Note: the PDK is modified. The flow below ran on IHP SG13G2 with a modified .lib file, in which the cells' delays, pin capacitances and power were randomly rescaled. The results are therefore not those of the original IHP SG13G2. The other PDK files (.lef, .gds, wire RC) are unchanged.

## config.mk

```make
export PLATFORM = ihp-sg13g2
export DESIGN_NAME = tab_stop_engine_flat
export DESIGN_NICKNAME = d
export VERILOG_FILES = /design/src/rtl/tab_stop_engine_pkg.sv /design/src/rtl/tab_stop_engine_if.sv /design/src/rtl/tab_stop_engine.sv /design/src/flat_wrapper.sv
export SDC_FILE = /design/constraint.sdc
export NUM_CORES = 1
export LEC_CHECK = 0
export BUFFER_PORTS_ARGS = -buffer_cell sg13g2_buf_2
export CORE_AREA = 24 24 180 183
export DETAILED_ROUTE_END_ITERATION = 16
export DIE_AREA = 0 0 204 207
export GPL_TIMING_DRIVEN = 0
export LIB_FILES = /design/modified/sg13g2_stdcell_typ_1p20V_25C.lib
export PLACE_DENSITY = 0.85
export SYNTH_ARGS = -nofsm -noshare
export SYNTH_HDL_FRONTEND = slang
export SYNTH_SLANG_ARGS = --single-unit
export TNS_END_PERCENT = 10
```

## constraint.sdc

```tcl
create_clock -name clk -period 1.8 [get_ports clk]
set_clock_uncertainty 0.2 [all_clocks]
set_input_delay 0.09 -clock clk [delete_from_list [all_inputs] [get_ports clk]]
set_output_delay 0.09 -clock clk [all_outputs]
set_load 0.01 [all_outputs]
```

## src/rtl/tab_stop_engine_pkg.sv

```systemverilog
// Shared console definitions: tab command codes, default geometry and the
// default tab-stop bitmap builder used by the tab engine.
package tab_stop_engine_pkg;

    typedef enum logic [2:0] {
        TAB_SET     = 3'd0,
        TAB_CLR_AT  = 3'd1,
        TAB_CLR_ALL = 3'd2,
        TAB_DEFAULT = 3'd3,
        TAB_FWD     = 3'd4,
        TAB_BWD     = 3'd5
    } TabCmd_t;

    localparam int CONSOLE_COLUMNS      = 80;
    localparam int CONSOLE_TAB_INTERVAL = 8;

    // Widest console the bitmap builder supports; callers slice the low bits.
    localparam int MAX_COLUMNS = 1024;
    typedef logic [MAX_COLUMNS-1:0] stop_vec_t;

    function automatic stop_vec_t default_stop_map(input int columns, input int interval);
        stop_vec_t m;
        m = '0;
        for (int k = 0; k < MAX_COLUMNS; k++) begin
            if (k < columns && (k % interval) == 0) begin
                m[k] = 1'b1;
            end
        end
        return m;
    endfunction

endpackage

```

## src/rtl/tab_stop_engine_if.sv

```systemverilog
// Command/response bundle between the escape-sequence parser (master) and
// the tab-stop engine (slave), plus the engine's stop bitmap for reporting.
interface tab_stop_engine_if
    import tab_stop_engine_pkg::*;
#(
    parameter int COLUMNS = CONSOLE_COLUMNS
);
    localparam int COL_W = $clog2(COLUMNS);

    logic             cmd_valid;
    logic             cmd_ready;
    TabCmd_t          cmd_type;
    logic [7:0]       cmd_count;
    logic [COL_W-1:0] cur_col;
    logic             pos_valid;
    logic [COL_W-1:0] pos;
    logic [COLUMNS-1:0] stop_map;

    modport master (
        output cmd_valid, cmd_type, cmd_count, cur_col,
        input  cmd_ready, pos_valid, pos, stop_map
    );

    modport slave (
        input  cmd_valid, cmd_type, cmd_count, cur_col,
        output cmd_ready, pos_valid, pos, stop_map
    );

endinterface

```

## src/rtl/tab_stop_engine.sv

```systemverilog
// Tab-stop engine: keeps a per-column stop bitmap and walks it one column
// per cycle to resolve forward/backward tab moves.
module tab_stop_engine
    import tab_stop_engine_pkg::*;
#(
    parameter int COLUMNS      = CONSOLE_COLUMNS,
    parameter int TAB_INTERVAL = CONSOLE_TAB_INTERVAL
)(
    input  logic clk,
    input  logic rst,
    tab_stop_engine_if.slave bus
);
    localparam int COL_W = $clog2(COLUMNS);
    localparam logic [COL_W-1:0] LAST_COL = COL_W'(COLUMNS - 1);
    localparam stop_vec_t DEFAULT_FULL = default_stop_map(COLUMNS, TAB_INTERVAL);
    localparam logic [COLUMNS-1:0] DEFAULT_MAP = DEFAULT_FULL[COLUMNS-1:0];

    typedef enum logic {IDLE, SCAN} state_t;

    state_t             state_reg;
    logic [COL_W-1:0]   now_reg;
    logic [7:0]         rem_reg;
    logic               dir_reg;
    logic [COL_W-1:0]   pos_reg;
    logic               pos_valid_reg;
    logic               cmd_ready_reg;
    logic [COLUMNS-1:0] stop_map_reg;

    logic               at_bound;
    logic [COL_W-1:0]   next_col;
    logic               next_bound;
    logic               next_stop;
    logic               finish;
    logic [COL_W-1:0]   target;
    logic               col_in_range;
    logic [COL_W-1:0]   start_col;

    assign col_in_range = (bus.cur_col <= LAST_COL);
    assign start_col    = col_in_range ? bus.cur_col : LAST_COL;

    // One step of the walk: decide whether this cycle terminates and where.
    always_comb begin
        at_bound   = dir_reg ? (now_reg == LAST_COL) : (now_reg == '0);
        next_col   = dir_reg ? (now_reg + 1'b1) : (now_reg - 1'b1);
        next_bound = dir_reg ? (next_col == LAST_COL) : (next_col == '0);
        next_stop  = 1'b0;
        if (!at_bound) begin
            next_stop = stop_map_reg[next_col];
        end
        finish = at_bound || next_bound || (next_stop && rem_reg == 8'd1);
        target = at_bound ? now_reg : next_col;
    end

    always_ff @(posedge clk or negedge rst) begin
        if (!rst) begin
            state_reg     <= IDLE;
            now_reg       <= '0;
            rem_reg       <= 8'd0;
            dir_reg       <= 1'b0;
            pos_reg       <= '0;
            pos_valid_reg <= 1'b0;
            cmd_ready_reg <= 1'b1;
            stop_map_reg  <= DEFAULT_MAP;
        end else begin
            pos_valid_reg <= 1'b0;
            case (state_reg)
                IDLE: begin
                    if (bus.cmd_valid && cmd_ready_reg) begin
                        case (bus.cmd_type)
                            TAB_SET: begin
                                if (col_in_range) stop_map_reg[bus.cur_col] <= 1'b1;
                            end
                            TAB_CLR_AT: begin
                                if (col_in_range) stop_map_reg[bus.cur_col] <= 1'b0;
                            end
                            TAB_CLR_ALL: stop_map_reg <= '0;
                            TAB_DEFAULT: stop_map_reg <= DEFAULT_MAP;
                            TAB_FWD, TAB_BWD: begin
                                state_reg     <= SCAN;
                                cmd_ready_reg <= 1'b0;
                                now_reg       <= start_col;
                                rem_reg       <= (bus.cmd_count == 8'd0) ? 8'd1 : bus.cmd_count;
                                dir_reg       <= (bus.cmd_type == TAB_FWD);
                            end
                            default: ;
                        endcase
                    end
                end
                SCAN: begin
                    if (finish) begin
                        pos_reg       <= target;
                        pos_valid_reg <= 1'b1;
                        state_reg     <= IDLE;
                        cmd_ready_reg <= 1'b1;
                    end else begin
                        // A stop passed over with rem>1 consumes one count.
                        rem_reg <= rem_reg - {7'd0, next_stop};
                        now_reg <= next_col;
                    end
                end
                default: state_reg <= IDLE;
            endcase
        end
    end

    assign bus.cmd_ready = cmd_ready_reg;
    assign bus.pos_valid = pos_valid_reg;
    assign bus.pos       = pos_reg;
    assign bus.stop_map  = stop_map_reg;

endmodule

```

## src/flat_wrapper.sv

```systemverilog
// flat-port wrapper written by rule: the top's interface ports become plain ports
module tab_stop_engine_flat import tab_stop_engine_pkg::*;
#(
    parameter int COLUMNS      = CONSOLE_COLUMNS,
    parameter int TAB_INTERVAL = CONSOLE_TAB_INTERVAL
)
  (clk, rst, bus_cmd_valid, bus_cmd_type, bus_cmd_count, bus_cur_col, bus_cmd_ready, bus_pos_valid, bus_pos, bus_stop_map);
  tab_stop_engine_if #(.COLUMNS(COLUMNS)) bus_i ();
  input  logic clk;
  input  logic rst;
  input wire logic [$bits(bus_i.cmd_valid)-1:0] bus_cmd_valid;
  input wire logic [$bits(bus_i.cmd_type)-1:0] bus_cmd_type;
  input wire logic [$bits(bus_i.cmd_count)-1:0] bus_cmd_count;
  input wire logic [$bits(bus_i.cur_col)-1:0] bus_cur_col;
  output wire logic [$bits(bus_i.cmd_ready)-1:0] bus_cmd_ready;
  output wire logic [$bits(bus_i.pos_valid)-1:0] bus_pos_valid;
  output wire logic [$bits(bus_i.pos)-1:0] bus_pos;
  output wire logic [$bits(bus_i.stop_map)-1:0] bus_stop_map;
  assign bus_i.cmd_valid = bus_cmd_valid;
  assign bus_i.cmd_type = bus_cmd_type;
  assign bus_i.cmd_count = bus_cmd_count;
  assign bus_i.cur_col = bus_cur_col;
  assign bus_cmd_ready = bus_i.cmd_ready;
  assign bus_pos_valid = bus_i.pos_valid;
  assign bus_pos = bus_i.pos;
  assign bus_stop_map = bus_i.stop_map;
  tab_stop_engine #(.COLUMNS(COLUMNS), .TAB_INTERVAL(TAB_INTERVAL)) u_core (.clk(clk), .rst(rst), .bus(bus_i));
endmodule
```

## ihp-sg13g2_excerpts/config.mk

```make
# From ihp-sg13g2/config.mk (excerpt)
# The design's config.mk overrides what is set with ?=.
export DONT_USE_CELLS += \
sg13g2_lgcp_1 \
sg13g2_sighold \
sg13g2_slgcp_1 \
sg13g2_dfrbp_2
export MIN_ROUTING_LAYER    ?= Metal2
export MAX_ROUTING_LAYER    ?= Metal5
```

## ihp-sg13g2_excerpts/tech.lef

```lef
# From ihp-sg13g2/lef/sg13g2_tech.lef (excerpt)
LAYER Metal2
  TYPE ROUTING ;
  DIRECTION VERTICAL ;
  PITCH 0.48 ;
  WIDTH 0.20 ;
END Metal2
LAYER Metal3
  TYPE ROUTING ;
  DIRECTION HORIZONTAL ;
  PITCH 0.42 ;
  WIDTH 0.20 ;
END Metal3
LAYER Metal4
  TYPE ROUTING ;
  DIRECTION VERTICAL ;
  PITCH 0.48 ;
  WIDTH 0.20 ;
END Metal4
LAYER Metal5
  TYPE ROUTING ;
  DIRECTION HORIZONTAL ;
  PITCH 0.42 ;
  WIDTH 0.20 ;
END Metal5
# From ihp-sg13g2/lef/sg13g2_stdcell.lef (excerpt)
SITE CoreSite
  CLASS CORE ;
  SIZE 0.48 BY 3.78 ;
END CoreSite
```

## ihp-sg13g2_excerpts/setRC.tcl

```tcl
# From ihp-sg13g2/setRC.tcl (excerpt)
# Resistance in kohm and capacitance in pF, per um of wire. Final timing uses extracted values instead.
set_layer_rc -layer Metal2 -resistance 2.53519E-03 -capacitance 1.69121E-04
set_layer_rc -layer Metal3 -resistance 1.54329E-03 -capacitance 1.82832E-04
set_layer_rc -layer Metal4 -resistance 6.31424E-04 -capacitance 1.66454E-04
set_layer_rc -layer Metal5 -resistance 6.84051E-04 -capacitance 8.57431E-05
set_wire_rc -signal -resistance 2.07259E-03 -capacitance 1.73072E-04
set_wire_rc -clock -resistance 2.48603E-03 -capacitance 1.44812E-04
```

## ihp-sg13g2_excerpts/modified/cells.lib

```liberty
/* modified .lib: these are not the original PDK's values */
/* Excerpt of the modified library that the flow read. Cells: for some kinds of gate, the type with
   the most instances after synthesis. Some cells of the worst setup path after synthesis are
   included. Delay tables are given for some arcs of that path, cut to the rows and columns near its
   slews and loads. Of an arc's conditions, only those that set its delay on the path are kept.
   Further tables are examples, with their first few index points only. Everything else is left out.
   */
/* /design/modified/sg13g2_stdcell_typ_1p20V_25C.lib (modified) */
library (sg13g2_stdcell_typ_1p20V_25C) {
  delay_model : table_lookup;
  capacitive_load_unit (1,pf);
  leakage_power_unit : "1pW";
  time_unit : "1ns";
  voltage_unit : "1V";
  input_threshold_pct_fall : 50;
  input_threshold_pct_rise : 50;
  nom_voltage : 1.2;
  output_threshold_pct_fall : 50;
  output_threshold_pct_rise : 50;
  slew_lower_threshold_pct_fall : 20;
  slew_lower_threshold_pct_rise : 20;
  slew_upper_threshold_pct_fall : 80;
  slew_upper_threshold_pct_rise : 80;
  power_lut_template (POWER_7x7ds1) {
    variable_1 : input_transition_time;
    variable_2 : total_output_net_capacitance;
  }
  lu_table_template (TIMING_DELAY_7x7ds1) {
    variable_1 : input_net_transition;
    variable_2 : total_output_net_capacitance;
  }
  power_lut_template (passive_POWER_7x1ds1) {
    variable_1 : input_transition_time;
  }
  cell (sg13g2_a21oi_1) {
    area : 9.072;
    cell_leakage_power : 301.075;
    pin (Y) {
      direction : "output";
      function : "!((A1*A2)+B1)";
      internal_power () {
        related_pin : "B1";
        rise_power (POWER_7x7ds1) {
          index_1 ("0.0186, 0.0966, 0.174");
          index_2 ("0.001, 0.0234");
          values ( \
            "0.00180792, 0.00216864", \
            "0.00176, 0.00196801", \
            "0.00188415, 0.00190629" \
          );
        }
      }
    }
    pin (A1) {
      direction : "input";
      capacitance : 0.00358656;
    }
    pin (A2) {
      direction : "input";
      capacitance : 0.00362889;
    }
    pin (B1) {
      direction : "input";
      capacitance : 0.00342517;
    }
  }
  cell (sg13g2_a22oi_1) {
    area : 10.8486;
    pin (Y) {
      direction : "output";
      function : "!((A1*A2)+(B1*B2))";
      timing () {
        related_pin : "A2";
        timing_sense : negative_unate;
        timing_type : combinational;
        when : "(A1 * B1)";
        cell_fall (TIMING_DELAY_7x7ds1) {
          index_1 ("0.0186, 0.0966");
          index_2 ("0.001, 0.0234");
          values ( \
            "0.0348353, 0.103213", \
            "0.0565712, 0.130092" \
          );
        }
      }
    }
    pin (A1) {
      direction : "input";
      capacitance : 0.0036933;
    }
    pin (A2) {
      direction : "input";
      capacitance : 0.00368387;
    }
    pin (B1) {
      direction : "input";
      capacitance : 0.00361507;
    }
    pin (B2) {
      direction : "input";
      capacitance : 0.00358831;
    }
  }
  cell (sg13g2_and2_1) {
    area : 9.072;
    cell_leakage_power : 341.273;
    pin (X) {
      direction : "output";
      function : "(A*B)";
    }
    pin (A) {
      direction : "input";
      capacitance : 0.00282224;
    }
    pin (B) {
      direction : "input";
      capacitance : 0.00281509;
    }
  }
  cell (sg13g2_and4_2) {
    area : 16.3296;
    pin (X) {
      direction : "output";
      function : "(A*B*C*D)";
      timing () {
        related_pin : "C";
        timing_sense : positive_unate;
        timing_type : combinational;
        cell_rise (TIMING_DELAY_7x7ds1) {
          index_1 ("0.0186, 0.0966");
          index_2 ("0.001, 0.0468");
          values ( \
            "0.185435, 0.296975", \
            "0.218206, 0.330569" \
          );
        }
      }
    }
    pin (A) {
      direction : "input";
      capacitance : 0.00263477;
    }
    pin (B) {
      direction : "input";
      capacitance : 0.00276676;
    }
    pin (C) {
      direction : "input";
      capacitance : 0.00276433;
    }
    pin (D) {
      direction : "input";
      capacitance : 0.00277178;
    }
  }
  cell (sg13g2_buf_1) {
    area : 7.2576;
    cell_leakage_power : 210.705;
    pin (X) {
      direction : "output";
      function : "A";
    }
    pin (A) {
      direction : "input";
      capacitance : 0.00201442;
    }
  }
  cell (sg13g2_buf_16) {
    area : 45.36;
    pin (X) {
      direction : "output";
      function : "A";
      timing () {
        related_pin : "A";
        timing_sense : positive_unate;
        timing_type : combinational;
        cell_rise (TIMING_DELAY_7x7ds1) {
          index_1 ("0.0186, 0.0966");
          index_2 ("0.001, 0.3744, 0.624");
          values ( \
            "0.0554099, 0.128643, 0.172263", \
            "0.0926739, 0.167088, 0.210617" \
          );
        }
      }
    }
    pin (A) {
      direction : "input";
      capacitance : 0.0151744;
    }
  }
  cell (sg13g2_dfrbpq_1) {
    area : 48.9888;
    cell_leakage_power : 791.3;
    pin (Q) {
      direction : "output";
      function : "IQ";
      timing () {
        related_pin : "CLK";
        timing_sense : non_unate;
        timing_type : rising_edge;
        cell_rise (TIMING_DELAY_7x7ds1) {
          index_1 ("0.0186, 0.0966");
          index_2 ("0.001, 0.0234, 0.039");
          values ( \
            "0.123486, 0.175029, 0.209249", \
            "0.153168, 0.205165, 0.239476" \
          );
        }
      }
    }
    pin (CLK) {
      direction : "input";
      capacitance : 0.0026312;
      internal_power () {
        rise_power (passive_POWER_7x1ds1) {
          index_1 ("0.0186, 0.0966, 0.174");
          values ( \
            "0.0144713, 0.0139653, 0.0139998" \
          );
        }
      }
    }
    pin (D) {
      direction : "input";
      capacitance : 0.00134864;
    }
    pin (RESET_B) {
      direction : "input";
      capacitance : 0.00483233;
    }
    ff (IQ,IQN) {
      clear : "RESET_B'";
      clocked_on : "CLK";
      next_state : "D";
    }
  }
  cell (sg13g2_inv_1) {
    area : 5.4432;
    cell_leakage_power : 83.7943;
    pin (Y) {
      direction : "output";
      function : "!(A)";
      timing () {
        related_pin : "A";
        timing_sense : negative_unate;
        timing_type : combinational;
        cell_rise (TIMING_DELAY_7x7ds1) {
          index_1 ("0.0186, 0.0966");
          index_2 ("0.001, 0.0234");
          values ( \
            "0.0156292, 0.0645216", \
            "0.0302734, 0.096808" \
          );
        }
      }
    }
    pin (A) {
      direction : "input";
      capacitance : 0.00263805;
    }
  }
  cell (sg13g2_mux2_1) {
    area : 18.144;
    cell_leakage_power : 302.997;
    pin (X) {
      direction : "output";
      function : "(!S*A0)+(S*A1)";
      timing () {
        related_pin : "A0";
        timing_sense : positive_unate;
        timing_type : combinational;
        cell_rise (TIMING_DELAY_7x7ds1) {
          index_1 ("0.0186, 0.0966");
          index_2 ("0.001, 0.0234");
          values ( \
            "0.0544337, 0.103091", \
            "0.0789026, 0.127789" \
          );
        }
      }
    }
    pin (A0) {
      direction : "input";
      capacitance : 0.00247469;
    }
    pin (A1) {
      direction : "input";
      capacitance : 0.0025673;
    }
    pin (S) {
      direction : "input";
      capacitance : 0.00449478;
    }
  }
  cell (sg13g2_nand2_1) {
    area : 7.2576;
    cell_leakage_power : 99.9321;
    pin (Y) {
      direction : "output";
      function : "!(A*B)";
      timing () {
        related_pin : "A";
        timing_sense : negative_unate;
        timing_type : combinational;
        cell_rise (TIMING_DELAY_7x7ds1) {
          index_1 ("0.0186, 0.0966, 0.174");
          index_2 ("0.001, 0.0234");
          values ( \
            "0.01772, 0.067751", \
            "0.0340904, 0.10102", \
            "0.0422599, 0.12738" \
          );
        }
      }
    }
    pin (A) {
      direction : "input";
      capacitance : 0.00285707;
    }
    pin (B) {
      direction : "input";
      capacitance : 0.00294834;
    }
  }
  cell (sg13g2_nor2_1) {
    area : 7.2576;
    cell_leakage_power : 139.311;
    pin (Y) {
      direction : "output";
      function : "!(A+B)";
    }
    pin (A) {
      direction : "input";
      capacitance : 0.00319271;
    }
    pin (B) {
      direction : "input";
      capacitance : 0.00306501;
    }
  }
  cell (sg13g2_nor4_2) {
    area : 21.7728;
    pin (Y) {
      direction : "output";
      function : "!(A+B+C+D)";
      timing () {
        related_pin : "B";
        timing_sense : negative_unate;
        timing_type : combinational;
        cell_fall (TIMING_DELAY_7x7ds1) {
          index_1 ("0.0186, 0.0966, 0.174");
          index_2 ("0.001, 0.0468");
          values ( \
            "0.0279075, 0.0815688", \
            "0.059048, 0.128071", \
            "0.0776139, 0.164324" \
          );
        }
      }
    }
    pin (A) {
      direction : "input";
      capacitance : 0.00604682;
    }
    pin (B) {
      direction : "input";
      capacitance : 0.00600302;
    }
    pin (C) {
      direction : "input";
      capacitance : 0.00595566;
    }
    pin (D) {
      direction : "input";
      capacitance : 0.00581067;
    }
  }
  cell (sg13g2_o21ai_1) {
    area : 9.072;
    cell_leakage_power : 165.898;
    pin (Y) {
      direction : "output";
      function : "!((A1+A2)*B1)";
      timing () {
        related_pin : "A1";
        timing_sense : negative_unate;
        timing_type : combinational;
        cell_rise (TIMING_DELAY_7x7ds1) {
          index_1 ("0.0186, 0.0966");
          index_2 ("0.001, 0.0234");
          values ( \
            "0.0427786, 0.143121", \
            "0.0610229, 0.16386" \
          );
        }
      }
      internal_power () {
        related_pin : "B1";
        rise_power (POWER_7x7ds1) {
          index_1 ("0.0186, 0.0966, 0.174");
          index_2 ("0.001, 0.0234, 0.039");
          values ( \
            "0.00248564, 0.00323941, 0.00322822", \
            "0.00226054, 0.00289299, 0.00295019", \
            "0.00247817, 0.00268068, 0.00288081" \
          );
        }
      }
    }
    pin (A1) {
      direction : "input";
      capacitance : 0.00384357;
    }
    pin (A2) {
      direction : "input";
      capacitance : 0.00380828;
    }
    pin (B1) {
      direction : "input";
      capacitance : 0.00365898;
    }
  }
  cell (sg13g2_or2_1) {
    area : 9.072;
    cell_leakage_power : 206.811;
    pin (X) {
      direction : "output";
      function : "(A+B)";
    }
    pin (A) {
      direction : "input";
      capacitance : 0.00330813;
    }
    pin (B) {
      direction : "input";
      capacitance : 0.00307814;
    }
  }
  cell (sg13g2_or2_2) {
    area : 10.8864;
    pin (X) {
      direction : "output";
      function : "(A+B)";
      timing () {
        related_pin : "B";
        timing_sense : positive_unate;
        timing_type : combinational;
        cell_rise (TIMING_DELAY_7x7ds1) {
          index_1 ("0.0966, 0.174, 0.3294, 0.6408");
          index_2 ("0.001, 0.0468, 0.078");
          values ( \
            "0.101271, 0.172677, 0.215817", \
            "0.127184, 0.200685, 0.243788", \
            "0.164487, 0.242426, 0.285281", \
            "0.217622, 0.305144, 0.347574" \
          );
        }
      }
    }
    pin (A) {
      direction : "input";
      capacitance : 0.00329116;
    }
    pin (B) {
      direction : "input";
      capacitance : 0.00306006;
    }
  }
  cell (sg13g2_xnor2_1) {
    area : 14.5152;
    cell_leakage_power : 253.197;
    pin (Y) {
      direction : "output";
      function : "!(A^B)";
      timing () {
        related_pin : "B";
        timing_sense : non_unate;
        timing_type : combinational;
        cell_rise (TIMING_DELAY_7x7ds1) {
          index_1 ("0.0186, 0.0966");
          index_2 ("0.0234, 0.039");
          values ( \
            "0.169397, 0.254019", \
            "0.20325, 0.288144" \
          );
        }
      }
    }
    pin (A) {
      direction : "input";
      capacitance : 0.00719589;
    }
    pin (B) {
      direction : "input";
      capacitance : 0.00651304;
    }
  }
}
```

(results with the modified .lib)
# Word-level counts from Yosys, hierarchy flattened
# Cells that the tools add are included.
# word_totals
reg_bits,106
latch_bits,0
out_inout_bits,89
mem_bits_ro,0
mem_count,0
inputBits,21
mem_bits_rw,0
wordCells,81
# classes
multipliers,0
n_addsub,3
mux,32
reduce_logical,16
bitwise,4
order_cmp,4
n_div,0
shift,0
eq_ne,14
# op_table
op,count
one-hot mux 80 bit (4 select lines),1
two-way mux 80 bit,2
bitwise AND 80 bit,1
inverter 80 bit,1
OR 80 bit,1
two-way mux 7 bit,6
two-way mux 8 bit,4
"less-than comparator 7 x 8 -> 1 bit, second input constant",2
one-hot mux 8 bit (2 select lines),1
"== test 7 bit, second input constant",2
zero test 7 bit,2
one-hot mux 7 bit (2 select lines),1
two-way mux 1 bit,13
AND reduction 3 bit,3
"== test 8 x 1 -> 1 bit, second input constant",1
zero test 8 bit,1
subtractor 8 x 1 -> 8 bit,1
"adder 7 x 1 -> 7 bit, second input constant",1
binary-select mux 1 bit (select 7 bit),1
demux 1 bit (select 7 bit),1
">= comparator 7 x 1 -> 1 bit, second input constant",1
"less-or-equal comparator 7 bit, second input constant",1
"subtractor 7 x 1 -> 7 bit, second input constant",1
"== test 3 x 2 -> 1 bit, second input constant",2
other kinds (13),22

# Logic depth before layout (Yosys ltp)
# logic_depth
word_depth,9
mapped_depth,17
ltp_nobuf,10

# Worst setup path before layout
# No wires, ideal clock.
# synth_path
path_kind,reg2reg
startpoint,reg u_core.now_reg[1]
endpoint,reg u_core.rem_reg[2]
period_less_slack_ps,1961
arrival_time_ps,1665
stages_incl_launch_ff,14
setup_ps,96
t_required_ps,1504
path_buffers,3
setup_slack_ps,-161
path_cell_list,dfrbpq_1 buf_16 and4_2 a22oi_1 xnor2_1 or2_2 nor2_2 a221oi_1 a221oi_1 buf_4 o21ai_1 buf_8 and4_1 nor4_2
# synth_between
elab_chain_cells,9
word_cells_on_any_way,20
cone_classes,add/sub (3); eq/ne (3); mux (8); reduce/logical (6)
# synth_rtl
item,line,text
from (decl),tab_stop_engine.sv:21,logic [COL_W-1:0] now_reg;
from (signal assigned),tab_stop_engine.sv:81,now_reg <= start_col;
from (signal assigned),tab_stop_engine.sv:98,now_reg <= next_col;
branches (longest 9 deep; another with subtractor 8 x 1 -> 8 bit),--,
to (signal assigned),tab_stop_engine.sv:82,rem_reg <= (bus.cmd_count == 8'd0) ? 8'd1 : bus.cmd_count;
to (signal assigned),tab_stop_engine.sv:97,"rem_reg <= rem_reg - {7'd0, next_stop};"
to (decl),tab_stop_engine.sv:22,logic [7:0] rem_reg;
# Several ways; the timed one is not identified. The select of a mux whose other input is x is not followed.
# A chain may end at the register's enable or synchronous reset.

# Final worst setup path
# layout_path
startpoint,reg u_core.dir_reg
endpoint,reg u_core.rem_reg[7]
# layout_between
elab_chain_cells,8
word_cells_on_any_way,16
cone_classes,add/sub (1); eq/ne (2); mux (8); reduce/logical (5)
# layout_rtl
item,line,text
from (decl),tab_stop_engine.sv:23,logic dir_reg;
from (signal assigned),tab_stop_engine.sv:83,dir_reg <= (bus.cmd_type == TAB_FWD);
branches (longest 8 deep; another with subtractor 8 x 1 -> 8 bit),--,
# Several ways; the timed one is not identified. The select of a mux whose other input is x is not followed.

# Use of the excerpt's cells after synthesis
# synth_cell_usage
cell,count,total_area_um2
o21ai_1,192,1741.8
a21oi_1,112,1016.1
dfrbpq_1,106,5192.8
buf_1,70,508.0
nor2_1,49,355.6
nand2_1,48,348.4
inv_1,40,217.7
mux2_1,30,544.3
and2_1,19,172.4
a22oi_1,13,141.0
xnor2_1,10,145.2
or2_1,7,63.5
buf_16,3,136.1
nor4_2,3,65.3
and4_2,1,16.3
or2_2,1,10.9
types not in the excerpt (22),175,2053.9
total,879,12729.3

# Slew, load and delay along the worst setup path after synthesis
# No wires, ideal clock.
# synth_launch
path_kind,reg2reg
launch_clk_at_ns,0.0000
# synth_path_arcs
cell,arc,edge_in_out,in_slew_ns,output_load_pF,cell_delay_ns,t_out_ns
dfrbpq_1,CLK -> Q,rise -> rise,0.0000,0.0154,0.1495,0.1495
buf_16,A -> X,rise -> rise,0.0573,0.0420,0.0820,0.2315
and4_2,C -> X,rise -> rise,0.0258,0.0103,0.2112,0.4427
a22oi_1,A2 -> Y,rise -> fall,0.0636,0.0065,0.0648,0.5076
xnor2_1,B -> Y,fall -> rise,0.0538,0.0272,0.2053,0.7128
or2_2,B -> X,rise -> rise,0.2360,0.0167,0.1679,0.8807
nor2_2,A -> Y,rise -> fall,0.0542,0.0035,0.0383,0.9190
a221oi_1,A2 -> Y,fall -> rise,0.0283,0.0138,0.1704,1.0894
a221oi_1,B2 -> Y,rise -> fall,0.1726,0.0032,0.0799,1.1694
buf_4,A -> X,fall -> fall,0.0540,0.0211,0.0925,1.2619
o21ai_1,A1 -> Y,fall -> rise,0.0318,0.0078,0.0762,1.3381
buf_8,A -> X,rise -> rise,0.0744,0.0479,0.1005,1.4386
and4_1,C -> X,rise -> rise,0.0388,0.0060,0.1826,1.6211
nor4_2,B -> Y,rise -> fall,0.0573,0.0014,0.0438,1.6650
# synth_capture
arrival_time_ns,1.6650
t_required_ns,1.5035
setup_slack_ns,-0.1614

(results with the modified .lib)
==> results.toml <==
[logic_synthesis]
synthCells = 879
ys_dominant_reg_cell = "dfrbpq_1"
synth.yosys.seq_area_share = 0.408
ys_ff_latch = 106
synth_top_area_frac = 0.408
synthDistinctLibCells = 38
synthTopCellsByArea = "dfrbpq_1 (41%), o21ai_1 (14%), a21oi_1 (8.0%), mux2_1 (4.3%), buf_1 (4.0%)"
syn_nets = 900
syn_area_sq_mm = 0.0127
yosysWarnings = 1
synth_top_area_cell = "dfrbpq_1"
avgSynthCellArea_sq_um = 14.5

[cts]
cts-root-buf = "buf_8"
numCtsBuffers = 17
cts_tree = "built"
cts.clk_slew.worst_paths_ns = 0.03
cts.sinks = 106
clockBufferDepth = 2
clock_latency_ns = 0.29
cts_max_level = 4

[placed_design]
gp_congestion = 0.530
io_buffers = 102
dp_worst_setup_slack_ns = -1.50
place_area_sq_mm = 0.0143
hpwl_mm = 28.9
place_inst = 1070

[timing]
worst-slew-pin-transition_ns = 0.356
layout_setup_ws_ns = -0.553
hold_violations = 0
fin_hold_ws_ns = 0.0169
period_minus_slack_ns = 2.35
slew_violations = 0
slew_headroom = 0.858
drv_fanout = 1
rsz0062_at_grt = "yes"
fmax_mhz = 425
timing.final.crit_share = 1.31
setup_violations = 25
fin_setup_tns_ns = -11.74

[critical_path]
critPathLaunchType = "flop"
worst_path_max_delay_cell = "and4_2"
crit_arrival_ns = 2.35
crit_end = "u_core.rem_reg[7]"
cp_common_cell = "buf_16"
crit_start = "u_core.dir_reg"
r2r_start = "u_core.dir_reg"
worstPathCellList = "buf_8, and4_2, a22oi_1, xnor2_1, buf_2, buf_8, and4_1, a21o_1, a221oi_1, a221oi_1, buf_4, o21ai_1, buf_16, buf_16, buf_16, nand4_1, nand4_1"
crit_type = "flop to flop"
max_stage_delay_ns = 0.22
rr_endpoint = "u_core.rem_reg[7]"
endpoint_kind = "flop"
crit_fanout = 8
r2r.worst_path.cells = 17
reg2reg_slack_ns = -0.55
cp.required_ns = 1.80

[layout]
fin_cells = 1200
final_layout_size_suffix_gt1_frac = 0.194
layout_common_cells = "o21ai_1 (192), buf_1 (182), buf_2 (131)"
largest_reg_flops = 80
nFillCells = 978
utilization = 0.713
area_growth_pct = 35.4
diodes = 0
nNetsFinal = 1208
final_common_cell = "o21ai_1"
final_cell_area_sq_mm = 0.0172

[floorplan]
n_tap_cell = 0
dieWidth_um = 204
fp-row-count = 41
start_util = 0.527
die_area_sq_mm = 0.0422
coreArea_sq_mm = 0.0242
io_pins = 110
fp.dieH_um = 207

[route]
drt-total-wl_mm = 42.2
wl_metal3_mm = 17.6
wl_metal2_mm = 18.3
detail_route.wl_per_cell_um = 35.2
antenna_left = 0
drcViolationCount = 0
drt_iter0_drc = 1235
dr.pass1.iters = 5
num_vias = 8841
routed_via_density = 7.37
route.metal4.wl_mm = 5.92

[power]
power_mw = 11.3
p_int_mw = 8.12
comb_power_share = 0.425
swShare = 0.281
ir_drop_uv = 11500
pwr-share-clk = 0.169
seqPwrFrac = 0.406
p_leak_nw = 1120
power_density_mw_per_mm2 = 655
p_sw_mw = 3.17

[grt]
grt_pass1_wl_mm = 61.9
antenna_found_initial = 0
grt_usage = 0.130
grt_max_degree = 17
grt_pass1_vias = 8266
overflow = 0

[job]
maxCapViolCount = 0

[min_path]
hp-class = "flop to flop"

[outcome]
violations = "max-fanout violations, negative setup slack"
outcome = "finished, violations left"
## worst min-delay path by stage
stage | start | endpoint | slack [ns] | depth (start not counted)
global route | u_core.bus.pos[6] | u_core.bus.pos[6] | 0.03 | 2
detailed placement | u_core.bus.pos[6] | u_core.bus.pos[6] | 0.008 | 2
global placement | u_core.bus.pos[6] | u_core.bus.pos[6] | 0.01 | 2
floorplan | bus_cmd_type[0] | u_core.dir_reg | -0.05 | 1
CTS | u_core.bus.pos[6] | u_core.bus.pos[6] | 0.01 | 2
finish | u_core.bus.pos[6] | u_core.bus.pos[6] | 0.02 | 2
## worst max-delay path: cells and delay by family (launching register included)
family                    cells  cell delay (ns)
AOI/OAI and AO/OA             5             0.64
DFF                           1             0.16
and+or+nand+nor               4             0.47
buffers and inverters         7             0.63
xor gates and xnor gates      1             0.14
## power groups by stage
stage	Combinational [mW]	Clock, mW	Sequential [mW]
floorplan	2.28	0	4.60
global placement	2.88	0	4.61
detailed placement	3.08	0	4.61
CTS	4.23	1.90	4.58
global route	5.02	1.98	4.60
finish	4.80	1.91	4.59
## per-layer routing
metal,up-vias,part of all wire,GRT usage
Metal5,-,0.011,0.00107
Metal4,55,0.14,0.0163
Metal3,872,0.42,0.194
Metal2,4092,0.43,0.326
Metal1,3822,-,-
## area by class of cell
class                           count  area [sq um]  area share
Inverter                           40           220      0.0127
Multi-Input combinational cell    639          6480       0.376
Timing Repair Buffer              291          3320       0.193
Buffer                             92          1170      0.0679
Clock buffer                       26           815      0.0473
Clock inverter                      6          32.7     0.00189
Sequential cell                   106          5200       0.302
## logic make-up after synthesis
logic type | after synthesis | synth area share
xor+xnor | 11 | 0.0125
simple gates | 256 | 0.182
buf+inv | 134 | 0.0905
flops | 106 | 0.408
mux | 35 | 0.0577
compound gates | 337 | 0.249
## Yosys cell counts, types with 4 or more instances
cell / count
nand3_1: 32
buf_1: 70
nor3_1: 23
and2_1: 19
buf_4: 5
nor2b_1: 16
nand3b_1: 8
inv_1: 40
nor4_1: 5
dfrbpq_1: 106
buf_8: 5
a21o_1: 9
nand2_1: 48
and3_1: 4
nor2_1: 49
mux4_1: 5
a21oi_1: 112
a22oi_1: 13
xnor2_1: 10
mux2_1: 30
and4_1: 4
buf_2: 11
nand2b_1: 18
nand4_1: 9
a221oi_1: 11
o21ai_1: 192
or2_1: 7
## what timing repair did
action	4_1_cts	5_1_grt
hold buffers	24	0
setup endpoints to repair	95	91
hold endpoints to repair	61	0
setup buffers	78	8
gates resized for setup	129	31
pin swaps	33	15
No activity file was read; power rests on OpenSTA's default activity.
